`config.mk`:
```
export PLATFORM = ihp-sg13g2
export DESIGN_NAME = rng_share_arb_flat
export DESIGN_NICKNAME = d
export VERILOG_FILES = /design/src/rtl/rng_share_arb_if.sv /design/src/rtl/rng_share_arb.sv /design/src/flat_wrapper.sv
export SDC_FILE = /design/constraint.sdc
export NUM_CORES = 1
export LEC_CHECK = 0
export ABC_AREA = 1
export BUFFER_PORTS_ARGS = -buffer_cell sg13g2_buf_4
export CORE_MARGIN = 25
export CORE_UTILIZATION = 25
export DETAILED_ROUTE_END_ITERATION = 10
export RECOVER_POWER = 25
export SETUP_SLACK_MARGIN = 0.05
export SLEW_MARGIN = 20
export SYNTH_ARGS = -nofsm -noshare
export SYNTH_HDL_FRONTEND = slang
export SYNTH_SLANG_ARGS = --single-unit
export TNS_END_PERCENT = 10
```
`constraint.sdc`:
```
create_clock -name clk -period 2.2 [get_ports clk]
set_input_delay 0.44 -clock clk [delete_from_list [all_inputs] [get_ports clk]]
set_output_delay 0.44 -clock clk [all_outputs]
set_load 0.01 [all_outputs]
```
`src/rtl/rng_share_arb_if.sv`:
```
// Consumer and RNG-side signals of the shared RNG arbiter, bundled as one interface.
// The arbiter binds to the slave modport; the environment drives the master side.
interface rng_share_arb_if #(
  parameter int NREQ = 3,
  parameter int W    = 96
);
  logic [NREQ-1:0] req;
  logic [NREQ-1:0] lock;
  logic [NREQ-1:0] gnt;
  logic [W-1:0]    rd_data;
  logic            rng_start;
  logic            rng_finish;
  logic [W-1:0]    rng_data;
  logic            busy;
  logic            err;

  modport slave (
    input  req, lock, rng_finish, rng_data,
    output gnt, rd_data, rng_start, busy, err
  );

  modport master (
    output req, lock, rng_finish, rng_data,
    input  gnt, rd_data, rng_start, busy, err
  );
endinterface

```
`src/rtl/rng_share_arb.sv`:
```
// Round-robin arbiter sharing one RNG core between NREQ consumers, keeping one
// prefetched word buffered so a grant is served from the buffer while the RNG refills.
module rng_share_arb #(
  parameter int NREQ = 3,
  parameter int W    = 96
) (
  input  logic          clk,
  input  logic          rst,
  rng_share_arb_if.slave bus
);

  localparam int PTR_W = (NREQ > 1) ? $clog2(NREQ) : 1;
  localparam logic [PTR_W-1:0] LAST_IDX = PTR_W'(NREQ - 1);

  typedef enum logic [1:0] {
    BOOT = 2'd0,
    FILL = 2'd1,
    FULL = 2'd2
  } state_t;

  state_t           state_q;
  logic [PTR_W-1:0] ptr_q;
  logic [W-1:0]     buf_q;
  logic [NREQ-1:0]  gnt_q;
  logic [W-1:0]     rd_data_q;
  logic             rng_start_q;
  logic             busy_q;
  logic             err_q;

  logic             win_found;
  logic [PTR_W-1:0] win_idx;
  logic [PTR_W-1:0] ptr_d;
  logic [NREQ-1:0]  gnt_d;

  // Search starts at ptr and wraps explicitly, so NREQ need not be a power of two.
  always_comb begin
    win_found = 1'b0;
    win_idx   = '0;
    for (int k = 0; k < NREQ; k++) begin
      int unsigned      idx;
      logic [PTR_W-1:0] cand;
      idx = int'(ptr_q) + k;
      if (idx >= NREQ) idx = idx - NREQ;
      cand = PTR_W'(idx);
      if (!win_found && bus.req[cand]) begin
        win_found = 1'b1;
        win_idx   = cand;
      end
    end
  end

  // A locked winner keeps priority for its next request; otherwise advance past it.
  always_comb begin
    ptr_d = '0;
    if (bus.lock[win_idx]) begin
      ptr_d = win_idx;
    end else if (win_idx == LAST_IDX) begin
      ptr_d = '0;
    end else begin
      ptr_d = PTR_W'(win_idx + 1'b1);
    end
  end

  always_comb begin
    gnt_d          = '0;
    gnt_d[win_idx] = 1'b1;
  end

  always_ff @(posedge clk) begin
    if (rst) begin
      state_q     <= BOOT;
      ptr_q       <= '0;
      buf_q       <= '0;
      gnt_q       <= '0;
      rd_data_q   <= '0;
      rng_start_q <= 1'b0;
      busy_q      <= 1'b1;
      err_q       <= 1'b0;
    end else begin
      gnt_q       <= '0;
      rng_start_q <= 1'b0;
      case (state_q)
        BOOT: begin
          state_q     <= FILL;
          rng_start_q <= 1'b1;
          if (bus.rng_finish) err_q <= 1'b1;
        end
        FILL: begin
          if (bus.rng_finish) begin
            buf_q   <= bus.rng_data;
            state_q <= FULL;
            busy_q  <= 1'b0;
          end
        end
        FULL: begin
          // A finish here has no run behind it: flag it and drop the word.
          if (bus.rng_finish) err_q <= 1'b1;
          if (win_found) begin
            gnt_q       <= gnt_d;
            rd_data_q   <= buf_q;
            rng_start_q <= 1'b1;
            ptr_q       <= ptr_d;
            state_q     <= FILL;
            busy_q      <= 1'b1;
          end
        end
        default: begin
          state_q <= BOOT;
          busy_q  <= 1'b1;
        end
      endcase
    end
  end

  assign bus.gnt       = gnt_q;
  assign bus.rd_data   = rd_data_q;
  assign bus.rng_start = rng_start_q;
  assign bus.busy      = busy_q;
  assign bus.err       = err_q;

endmodule

```
`src/flat_wrapper.sv`:
```
// flat-port wrapper written by rule: the top's interface ports become plain ports
module rng_share_arb_flat 
#(
  parameter int NREQ = 3,
  parameter int W    = 96
)
  (clk, rst, bus_req, bus_lock, bus_rng_finish, bus_rng_data, bus_gnt, bus_rd_data, bus_rng_start, bus_busy, bus_err);
  rng_share_arb_if #(.NREQ(NREQ), .W(W)) bus_i ();
  input  logic clk;
  input  logic rst;
  input wire logic [$bits(bus_i.req)-1:0] bus_req;
  input wire logic [$bits(bus_i.lock)-1:0] bus_lock;
  input wire logic [$bits(bus_i.rng_finish)-1:0] bus_rng_finish;
  input wire logic [$bits(bus_i.rng_data)-1:0] bus_rng_data;
  output wire logic [$bits(bus_i.gnt)-1:0] bus_gnt;
  output wire logic [$bits(bus_i.rd_data)-1:0] bus_rd_data;
  output wire logic [$bits(bus_i.rng_start)-1:0] bus_rng_start;
  output wire logic [$bits(bus_i.busy)-1:0] bus_busy;
  output wire logic [$bits(bus_i.err)-1:0] bus_err;
  assign bus_i.req = bus_req;
  assign bus_i.lock = bus_lock;
  assign bus_i.rng_finish = bus_rng_finish;
  assign bus_i.rng_data = bus_rng_data;
  assign bus_gnt = bus_i.gnt;
  assign bus_rd_data = bus_i.rd_data;
  assign bus_rng_start = bus_i.rng_start;
  assign bus_busy = bus_i.busy;
  assign bus_err = bus_i.err;
  rng_share_arb #(.NREQ(NREQ), .W(W)) u_core (.clk(clk), .rst(rst), .bus(bus_i));
endmodule
```
==> results of run 1 <==
## critical path, cell delays in order, from the launching register on
cell	delay (ns)
dfrbpq_1	0.26
xnor2_1	0.20
nand2_2	0.08
nand3_1	0.07
nor2_2	0.06
nand2_2	0.04
nand2_2	0.10
inv_4	0.13
buf_8	0.11
buf_1	0.12
buf_1	0.16
o21ai_1	0.09
a21oi_1	0.07
## power by group through the flow
| stage | combinational (mW) | clock, mW | sequential, mW |
|---|---|---|---|
| final | 0.620 | 3.14 | 5.34 |
| after global routing | 0.705 | 3.34 | 5.35 |
| after CTS | 0.660 | 3.21 | 5.35 |
| after detailed placement | 0.657 | 0 | 5.39 |
| after global placement | 0.646 | 0 | 5.38 |
| after floorplan | 0.327 | 0 | 5.38 |
## per-layer routing
layer | track usage [%] | up-vias
Metal5 | 0 | -
Metal2 | 11.8 | 2927
Metal3 | 8.32 | 32
Metal1 | - | 3696
Metal4 | 0 | 0
## final cells by class
cell class	count	area (um2)	share of cell area (%)
inverters	110	608	2.92
multi-input cells	440	3960	19.0
tie cells	202	1470	7.04
repair buffers	316	3470	16.6
clock buffers	34	1430	6.88
flip-flops and latches	202	9900	47.5
## registers in the layout, indices dropped and copies added, names as in the netlist
register	cells
u_core.bus.rng_start	1
u_core.buf_q	96
u_core.bus.err	1
u_core.ptr_q	2
u_core.bus.gnt	3
u_core.state_q	2
u_core.bus.busy	1
u_core.bus.rd_data	96
## cells in the mapped netlist, types with 3 or more instances
master,count,area share (%)
buf_8,4,0.61
nor3_1,3,0.18
buf_4,3,0.28
buf_16,8,2.4
buf_2,8,0.47
nor2_2,3,0.21
nand2_1,21,0.99
dfrbpq_1,202,64
nand2_2,3,0.21
o21ai_1,193,11
a21oi_1,198,12
buf_1,42,2.0
nand3_1,5,0.30
inv_1,107,3.8
nor2_1,9,0.43
## worst max path at each step
stage,endpoint,from,slack (ns),cells after the start
floorplan,u_core.bus.rd_data[21]$_SDFFE_PP0P_,bus_req[2],0.90,12
global placement,u_core.bus.rd_data[28]$_SDFFE_PP0P_,bus_req[2],0.48,14
detailed placement,u_core.bus.rd_data[28]$_SDFFE_PP0P_,bus_req[2],0.45,14
CTS,u_core.bus.rd_data[28]$_SDFFE_PP0P_,u_core.ptr_q[1]$_SDFFE_PP0P_,0.55,12
global route,u_core.bus.rd_data[30]$_SDFFE_PP0P_,u_core.ptr_q[1]$_SDFFE_PP0P_,0.41,12
finish,u_core.bus.rd_data[28]$_SDFFE_PP0P_,u_core.ptr_q[1]$_SDFFE_PP0P_,0.58,12
## logic make-up (layout without fill, tap and decap cells)
kind of cell | after synthesis | after routing
other cells | 1 | 202
xor+xnor | 1 | 1
buf+inv | 175 | 460
simple gates | 47 | 47
flops | 202 | 202
compound gates | 392 | 392
==> metrics.cfg, run 1 <==
[outcome]
status = finished clean

[sta]
skew_ns = 0.0243
worst_pin_slew_ns = 0.343
grt_setup_unrepaired = no
fin_setup_tns_ns = 0
fmaxAchievable_mhz = 616
maxSlewHeadroom_pct = 86.3
fin_crit_sh_pct = 73.7
fin_hold_ws_ns = 0.285
setup_viol = 0
slew_viol_final = 0
drv_fanout = 0
fin_crit_ns = 1.62
finalWorstSetupSlack_ns = 0.578
hold_viol = 0

[clock_network]
numCtsBuffers = 31
cts_resized = 0
cts_tree = built
clock_path_buffers = 3
insertion_delay_ns = 0.31
clock-sinks = 202
hold_buffers = 0
htreeDepth = 2
clk_pin_slew_ns = 0.03
cts_setup_buffers = 0
cts-root-buf = buf_8

[yosys]
synth-xor-area-share_pct = 0.0945
synth_comb_area_leader = compound AO/OA/AOI/OAI gates
post_synth_num_cell_types = 23
synth_ff_type = dfrbpq_1
yosys.area_share.simple_pct = 2.54
synth_compound_area_share_pct = 23.2
avgSynthCellArea_um2 = 18.8
synthCells = 818
syn_area_mm2 = 0.0154
synth-seq-cells = 202
ys_warn_count = 1
yosysSeqAreaShare_pct = 64.5
muxShareOfSynthArea_pct = 0

[routing]
drt-initial-drc-count = 364
metal4WireLength_um = 152
wl_per_cell_um = 26.0
viasPerCell = 5.10
vias = 6655
finalWirelength_um = 33900
firstDrtPassIters = 4
drc = 0
wl_metal3_um = 15700
wl_metal2_um = 18000
top_layer_used = Metal4
ant_nets = 0

[die]
die_height_um = 298
die-width_um = 298
rows = 65
core_mm2 = 0.0607
start_util_pct = 25.3
num_tap_cells = 0
pin_count = 207
dieArea_mm2 = 0.0887

[global_routing]
grt-ovfl-total = 0
grt_max_degree = 9
first_global_vias = 7045
antenna_found_initial = 0
grt_pass1_wl_um = 51000
track_usage_pct = 4.94

[final_layout]
syn_to_final_growth_pct = 35.7
final_cell_mix = dfrbpq_1, tiehi, a21oi_1, o21ai_1, buf_1
fill_cells = 3908
post_route_cells_drive_above_1_share_pct = 14.7
design_area_mm2 = 0.0208
final_util_pct = 34.3
antenna_cells = 0
final_net_count = 1408
finalNonFillerCells = 1304

[critical_path]
ff2ff_setup_slack_ns = 0.58
r2r-end = u_core.bus.rd_data[28]$_SDFFE_PP0P_
crit_arrival_ns = 1.79
reg2reg_from = u_core.ptr_q[1]$_SDFFE_PP0P_
worst-setup-path-type = reg2reg
endpoint_kind = flip-flop
path_max_fanout = 8
crit_path_start_kind = flip-flop
rr_worst_depth = 12
critPathRequiredTime_ns = 2.36

[power_and_ir_drop]
combPwrFrac_pct = 6.8
power_frac_seq_pct = 58.7
power_leakage_nw = 2620
ir_drop_uv = 7350
p_int_mw = 7.61
clkPwrFrac_pct = 34.5
switching_share_pct = 16.4
power-per-cell-area_mw_per_mm2 = 437
p_sw_mw = 1.49
total_power_mw = 9.10

[worst_hold_path]
holdPathEnd = u_core.bus.rd_data[12]$_SDFFE_PP0P_
whs_path_depth = 2
hold_class = reg2reg
min_from = u_core.buf_q[12]$_SDFFE_PP0P_

[placement]
gp_congestion = 0.554
place.port_buffers = 206
placed_cells = 1270
pre_cts_ws_ns = 0.452
place_area_mm2 = 0.0198
dp_hpwl_um = 27600

[run]
max_cap_viol_count = 0

No activity file was read; power rests on OpenSTA's default activity.
==> run 2, diff against run 1 <==
Settings changed: ABC_AREA 1 to 0.
Clock period 2.2 ns to 1.5 ns, I/O delays scaled along.
==> metrics.cfg, run 2 <==
[sta]
drv_fanout = 0
slew_viol_final = 0
worst_pin_slew_ns = 0.210
maxSlewHeadroom_pct = 91.6
fin_setup_tns_ns = 0
fin_crit_ns = 1.22
setup_viol = 0
finalWorstSetupSlack_ns = 0.281
fin_hold_ws_ns = 0.166
grt_setup_unrepaired = no
skew_ns = 0.0137
fin_crit_sh_pct = 81.3
hold_viol = 0
fmaxAchievable_mhz = 820

[die]
die-width_um = 301
die_height_um = 301
rows = 66
dieArea_mm2 = 0.0909
core_mm2 = 0.0625
num_tap_cells = 0
pin_count = 207
start_util_pct = 25.3

[critical_path]
reg2reg_from = u_core.state_q[0]$_SDFFE_PP0P_
crit_arrival_ns = 1.38
path_cells = nand2_1, nor2_1, buf_8, buf_8, buf_1, buf_1, nand2_1, a21oi_1
critical-path-max-stage-delay_ns = 0.22
crit_path_start_kind = flip-flop
path_max_fanout = 8
worst-setup-path-type = reg2reg
startpoint = u_core.state_q[0]$_SDFFE_PP0P_
endpoint_kind = flip-flop
critPathRequiredTime_ns = 1.67
cp_slowest_cell = dfrbpq_1
crit_family = buffers and inverters
critPathBufInv = 4

[yosys]
synth.area.top_cells = dfrbpq_1, nand2_1, a21oi_1
synth.most_common_cell = nand2_1
synth-seq-cells = 202
synth_top_cell_area_share_pct = 62.6
synthCells = 897
yosysSeqAreaShare_pct = 62.6
syn_area_mm2 = 0.0158
ys_warn_count = 1
synth_commonest_cells = nand2_1, dfrbpq_1, a21oi_1, buf_1, buf_2
synth_ff_type = dfrbpq_1
avgSynthCellArea_um2 = 17.6
synth_largest_area_cell = dfrbpq_1
post_synth_num_cell_types = 27

[worst_hold_path]
hold_class = in2reg
min_from = bus_rng_data[9]

[final_layout]
antenna_cells = 0
design_area_mm2 = 0.0214
multi_input_area_mm2 = 0.00496
final_util_pct = 34.2
final_cell_mix = nand2_1, dfrbpq_1, tiehi, a21oi_1, buf_4
syn_to_final_growth_pct = 35.4
post_route_cells_drive_above_1_share_pct = 15.2
seqCellArea_mm2 = 0.00990
mostFrequentLayoutCell = nand2_1
final_net_count = 1483
finalNonFillerCells = 1379
fill_cells = 4069

[power_and_ir_drop]
power-per-cell-area_mw_per_mm2 = 595
total_power_mw = 12.7
clkPwrFrac_pct = 36.3
switching_share_pct = 15.4
ir_drop_uv = 16200
power_leakage_nw = 2680
p_int_mw = 10.8
p_sw_mw = 1.96
power_frac_seq_pct = 59.0
combPwrFrac_pct = 4.7

[global_routing]
grt_pass1_wl_um = 53700
first_global_vias = 7434
grt_max_degree = 9
antenna_found_initial = 0
track_usage_pct = 5.16
grt-ovfl-total = 0

[run]
max_cap_viol_count = 0

[clock_network]
clk_pin_slew_ns = 0.03
numCtsBuffers = 31
clock_path_buffers = 3
hold_buffers = 0
insertion_delay_ns = 0.31
cts_tree = built
cts-root-buf = buf_8
clock-sinks = 202
cts_resized = 0
cts_setup_buffers = 0
htreeDepth = 2

[placement]
place_area_mm2 = 0.0204
place.port_buffers = 206
gp_congestion = 0.546
dp_hpwl_um = 29600
pre_cts_ws_ns = 0.117
placed_cells = 1345

[routing]
drc = 0
wl_per_cell_um = 26.2
viasPerCell = 4.99
firstDrtPassIters = 4
finalWirelength_um = 36100
vias = 6877
drt-initial-drc-count = 295
ant_nets = 0

[outcome]
status = finished clean

-- run 2: per-layer routing --
metal / routed length [um] / vias up / share of wire (%) / global-route usage (%)
Metal1: - / 3845 / - / -
Metal2: 20400 / 3006 / 57 / 13.0
Metal3: 15500 / 26 / 43 / 8.13
Metal4: 205 / 0 / 0.57 / 0
Metal5: 0 / - / 0 / 0
-- run 2: worst paths after layout --
kind | end | slack (ns) | cells past startpoint
setup / recovery | u_core.buf_q[72]$_SDFFE_PP0P_ | 0.28 | 8
hold / removal | u_core.buf_q[9]$_SDFFE_PP0P_ | 0.17 | 3
setup reg to reg | u_core.buf_q[72]$_SDFFE_PP0P_ | 0.28 | 8
hold reg to reg | u_core.bus.rd_data[7]$_SDFFE_PP0P_ | 0.28 | 2
-- run 2: tightest hold or removal path, delay by kind of cell --
family / cells / cell delay, ns
AO/OA/AOI/OAI: 1 / 0.05
buffers and inverters: 1 / 0.06
AND/OR/NAND/NOR: 1 / 0.03
-- run 2: power groups by stage --
stage | Clock [mW] | Combinational [mW] | Sequential [mW]
after global routing | 4.89 | 0.681 | 7.52
after CTS | 4.69 | 0.615 | 7.52
after global placement | 0 | 0.605 | 7.58
after floorplan | 0 | 0.315 | 7.57
final | 4.62 | 0.601 | 7.52
after detailed placement | 0 | 0.613 | 7.58
-- run 2: area by class of cell --
class	instances	share of cell area, %
Clock buffer	34	6.70
Inverter	5	0.127
Multi-Input combinational cell	621	23.2
Sequential cell	202	46.2
Tie cell	202	6.85
Timing Repair Buffer	315	16.9
-- run 2: kinds of logic after synthesis --
group,synth area share [%]
buffers and inverters,5.98
and+or+nand+nor,19.3
DFF,62.6
AOI/OAI and AO/OA,12.1
other,0.0459
==> run 3, diff against run 2 <==
Clock period 1.5 ns to 1.16 ns, I/O delays scaled along.
==> metrics.cfg, run 3 (same netlist as run 2, synthesis figures left out) <==
[sta]
skew_ns = 0.0104
hold_viol = 0
fin_crit_ns = 1.04
fin_crit_sh_pct = 89.6
drv_fanout = 0
setup_viol = 0
slew_viol_final = 0
grt_setup_unrepaired = yes
fin_hold_ws_ns = 0.0929
maxSlewHeadroom_pct = 91.5
worst_pin_slew_ns = 0.214
fin_setup_tns_ns = 0
fmaxAchievable_mhz = 962

[die]
dieArea_mm2 = 0.0909
rows = 66
die-width_um = 301
start_util_pct = 25.3
num_tap_cells = 0
core_mm2 = 0.0625
pin_count = 207
die_height_um = 301

[clock_network]
clock-sinks = 202
clock_path_buffers = 3
numCtsBuffers = 31
insertion_delay_ns = 0.30
clk_pin_slew_ns = 0.03
htreeDepth = 2
cts_tree = built
hold_buffers = 0
cts-root-buf = buf_8

[critical_path]
crit_arrival_ns = 1.22
reg2reg_from = u_core.state_q[1]$_SDFFE_PP0P_
ff2ff_setup_slack_ns = 0.12
rr_worst_depth = 8
worst-setup-path-type = reg2reg
crit_path_start_kind = flip-flop
r2r-end = u_core.bus.rd_data[60]$_SDFFE_PP0P_
endpoint_kind = flip-flop
critPathRequiredTime_ns = 1.34
path_max_fanout = 7

[power_and_ir_drop]
power_leakage_nw = 2660
power-per-cell-area_mw_per_mm2 = 756
ir_drop_uv = 11900

[placement]
gp_congestion = 0.544
place.port_buffers = 206
dp_hpwl_um = 30500

[outcome]
status = finished clean

[global_routing]
grt_pass1_wl_um = 55900
grt_max_degree = 9
antenna_found_initial = 0
first_global_vias = 7631
track_usage_pct = 5.38
grt-ovfl-total = 0

[final_layout]
final_net_count = 1503
antenna_cells = 0
final_util_pct = 35.2
syn_to_final_growth_pct = 39.1
mostFrequentLayoutCell = nand2_1
fill_cells = 3995
post_route_cells_drive_above_1_share_pct = 17.6
final_cell_mix = nand2_1, tiehi, dfrbpq_1, a21oi_1, buf_4

[routing]
finalWirelength_um = 37100
drc = 0
vias = 7051
wl_per_cell_um = 26.6
viasPerCell = 5.04
drt-initial-drc-count = 325
firstDrtPassIters = 4
ant_nets = 0

[worst_hold_path]
min_from = bus_rng_data[70]
whs_path_depth = 3
holdPathEnd = u_core.buf_q[70]$_SDFFE_PP0P_
hold_class = in2reg

[run]
max_cap_viol_count = 0

## run 3: timing repair
action                                  4_1_cts  5_1_grt
setup buffers                                 0        3
resized for setup                             1        7
hold endpoints to repair                      0        0
endpoints found under the setup margin        1       82
pin swaps                                     0        1
## run 3: how the worst max path moves through the flow
| stage | from | endpoint | slack [ns] | cells past startpoint |
|---|---|---|---|---|
| after floorplan | bus_req[0] | u_core.bus.gnt[0]$_SDFF_PP0_ | 0.13 | 8 |
| after global placement | bus_req[2] | u_core.bus.rd_data[21]$_SDFFE_PP0P_ | -0.006 | 8 |
| after global routing | u_core.state_q[1]$_SDFFE_PP0P_ | u_core.bus.rd_data[1]$_SDFFE_PP0P_ | 0.04 | 8 |
| final | u_core.state_q[1]$_SDFFE_PP0P_ | u_core.bus.rd_data[60]$_SDFFE_PP0P_ | 0.12 | 8 |
| after detailed placement | rst | u_core.bus.rd_data[18]$_SDFFE_PP0P_ | -0.03 | 6 |
| after CTS | u_core.state_q[1]$_SDFFE_PP0P_ | u_core.bus.rd_data[18]$_SDFFE_PP0P_ | 0.08 | 7 |
## run 3: area by class of cell
type / instances / area [um2] / share of cell area [%]
clock buffer: 34 / 1430 / 6.52
timing repair buffer: 335 / 4180 / 19.0
multi-input combinational: 621 / 4970 / 22.6
sequential: 202 / 9900 / 45.0
inverter: 5 / 29.0 / 0.132
tie: 202 / 1470 / 6.67
## run 3: worst max-delay path, cell delays in order (launching register included)
cell and delay (ns):
dfrbpq_1 0.18, buf_2 0.10, nand3_1 0.14, buf_8 0.13
buf_1 0.09, buf_8 0.09, buf_8 0.08, nand2_1 0.04
a21oi_1 0.06
## run 3: per-stage QoR
stage	setup slack (ns)	instances	instance area, um2	total power, mW
2_1_floorplan	0.128	1098	17300	10.2
3_3_place_gp	-0.00616	1359	20900	10.7
3_5_place_dp	-0.0284	1362	20900	10.7
4_1_cts	0.0798	1396	22400	16.7
5_1_grt	0.0420	1399	22000	17.1
6_report	0.121	1399	22000	16.6
## run 3: routing by layer
metal | global-route usage, % | wire length (um)
Metal2 | 13.7 | 21000
Metal3 | 8.31 | 15800
Metal4 | 0 | 302
Metal5 | 0 | 0
## run 3: where the power goes
group	internal, mW	switching, mW
Combinational	0.418	0.444
Clock	3.92	2.09
Sequential	9.66	0.0593
Total	14.0	2.60
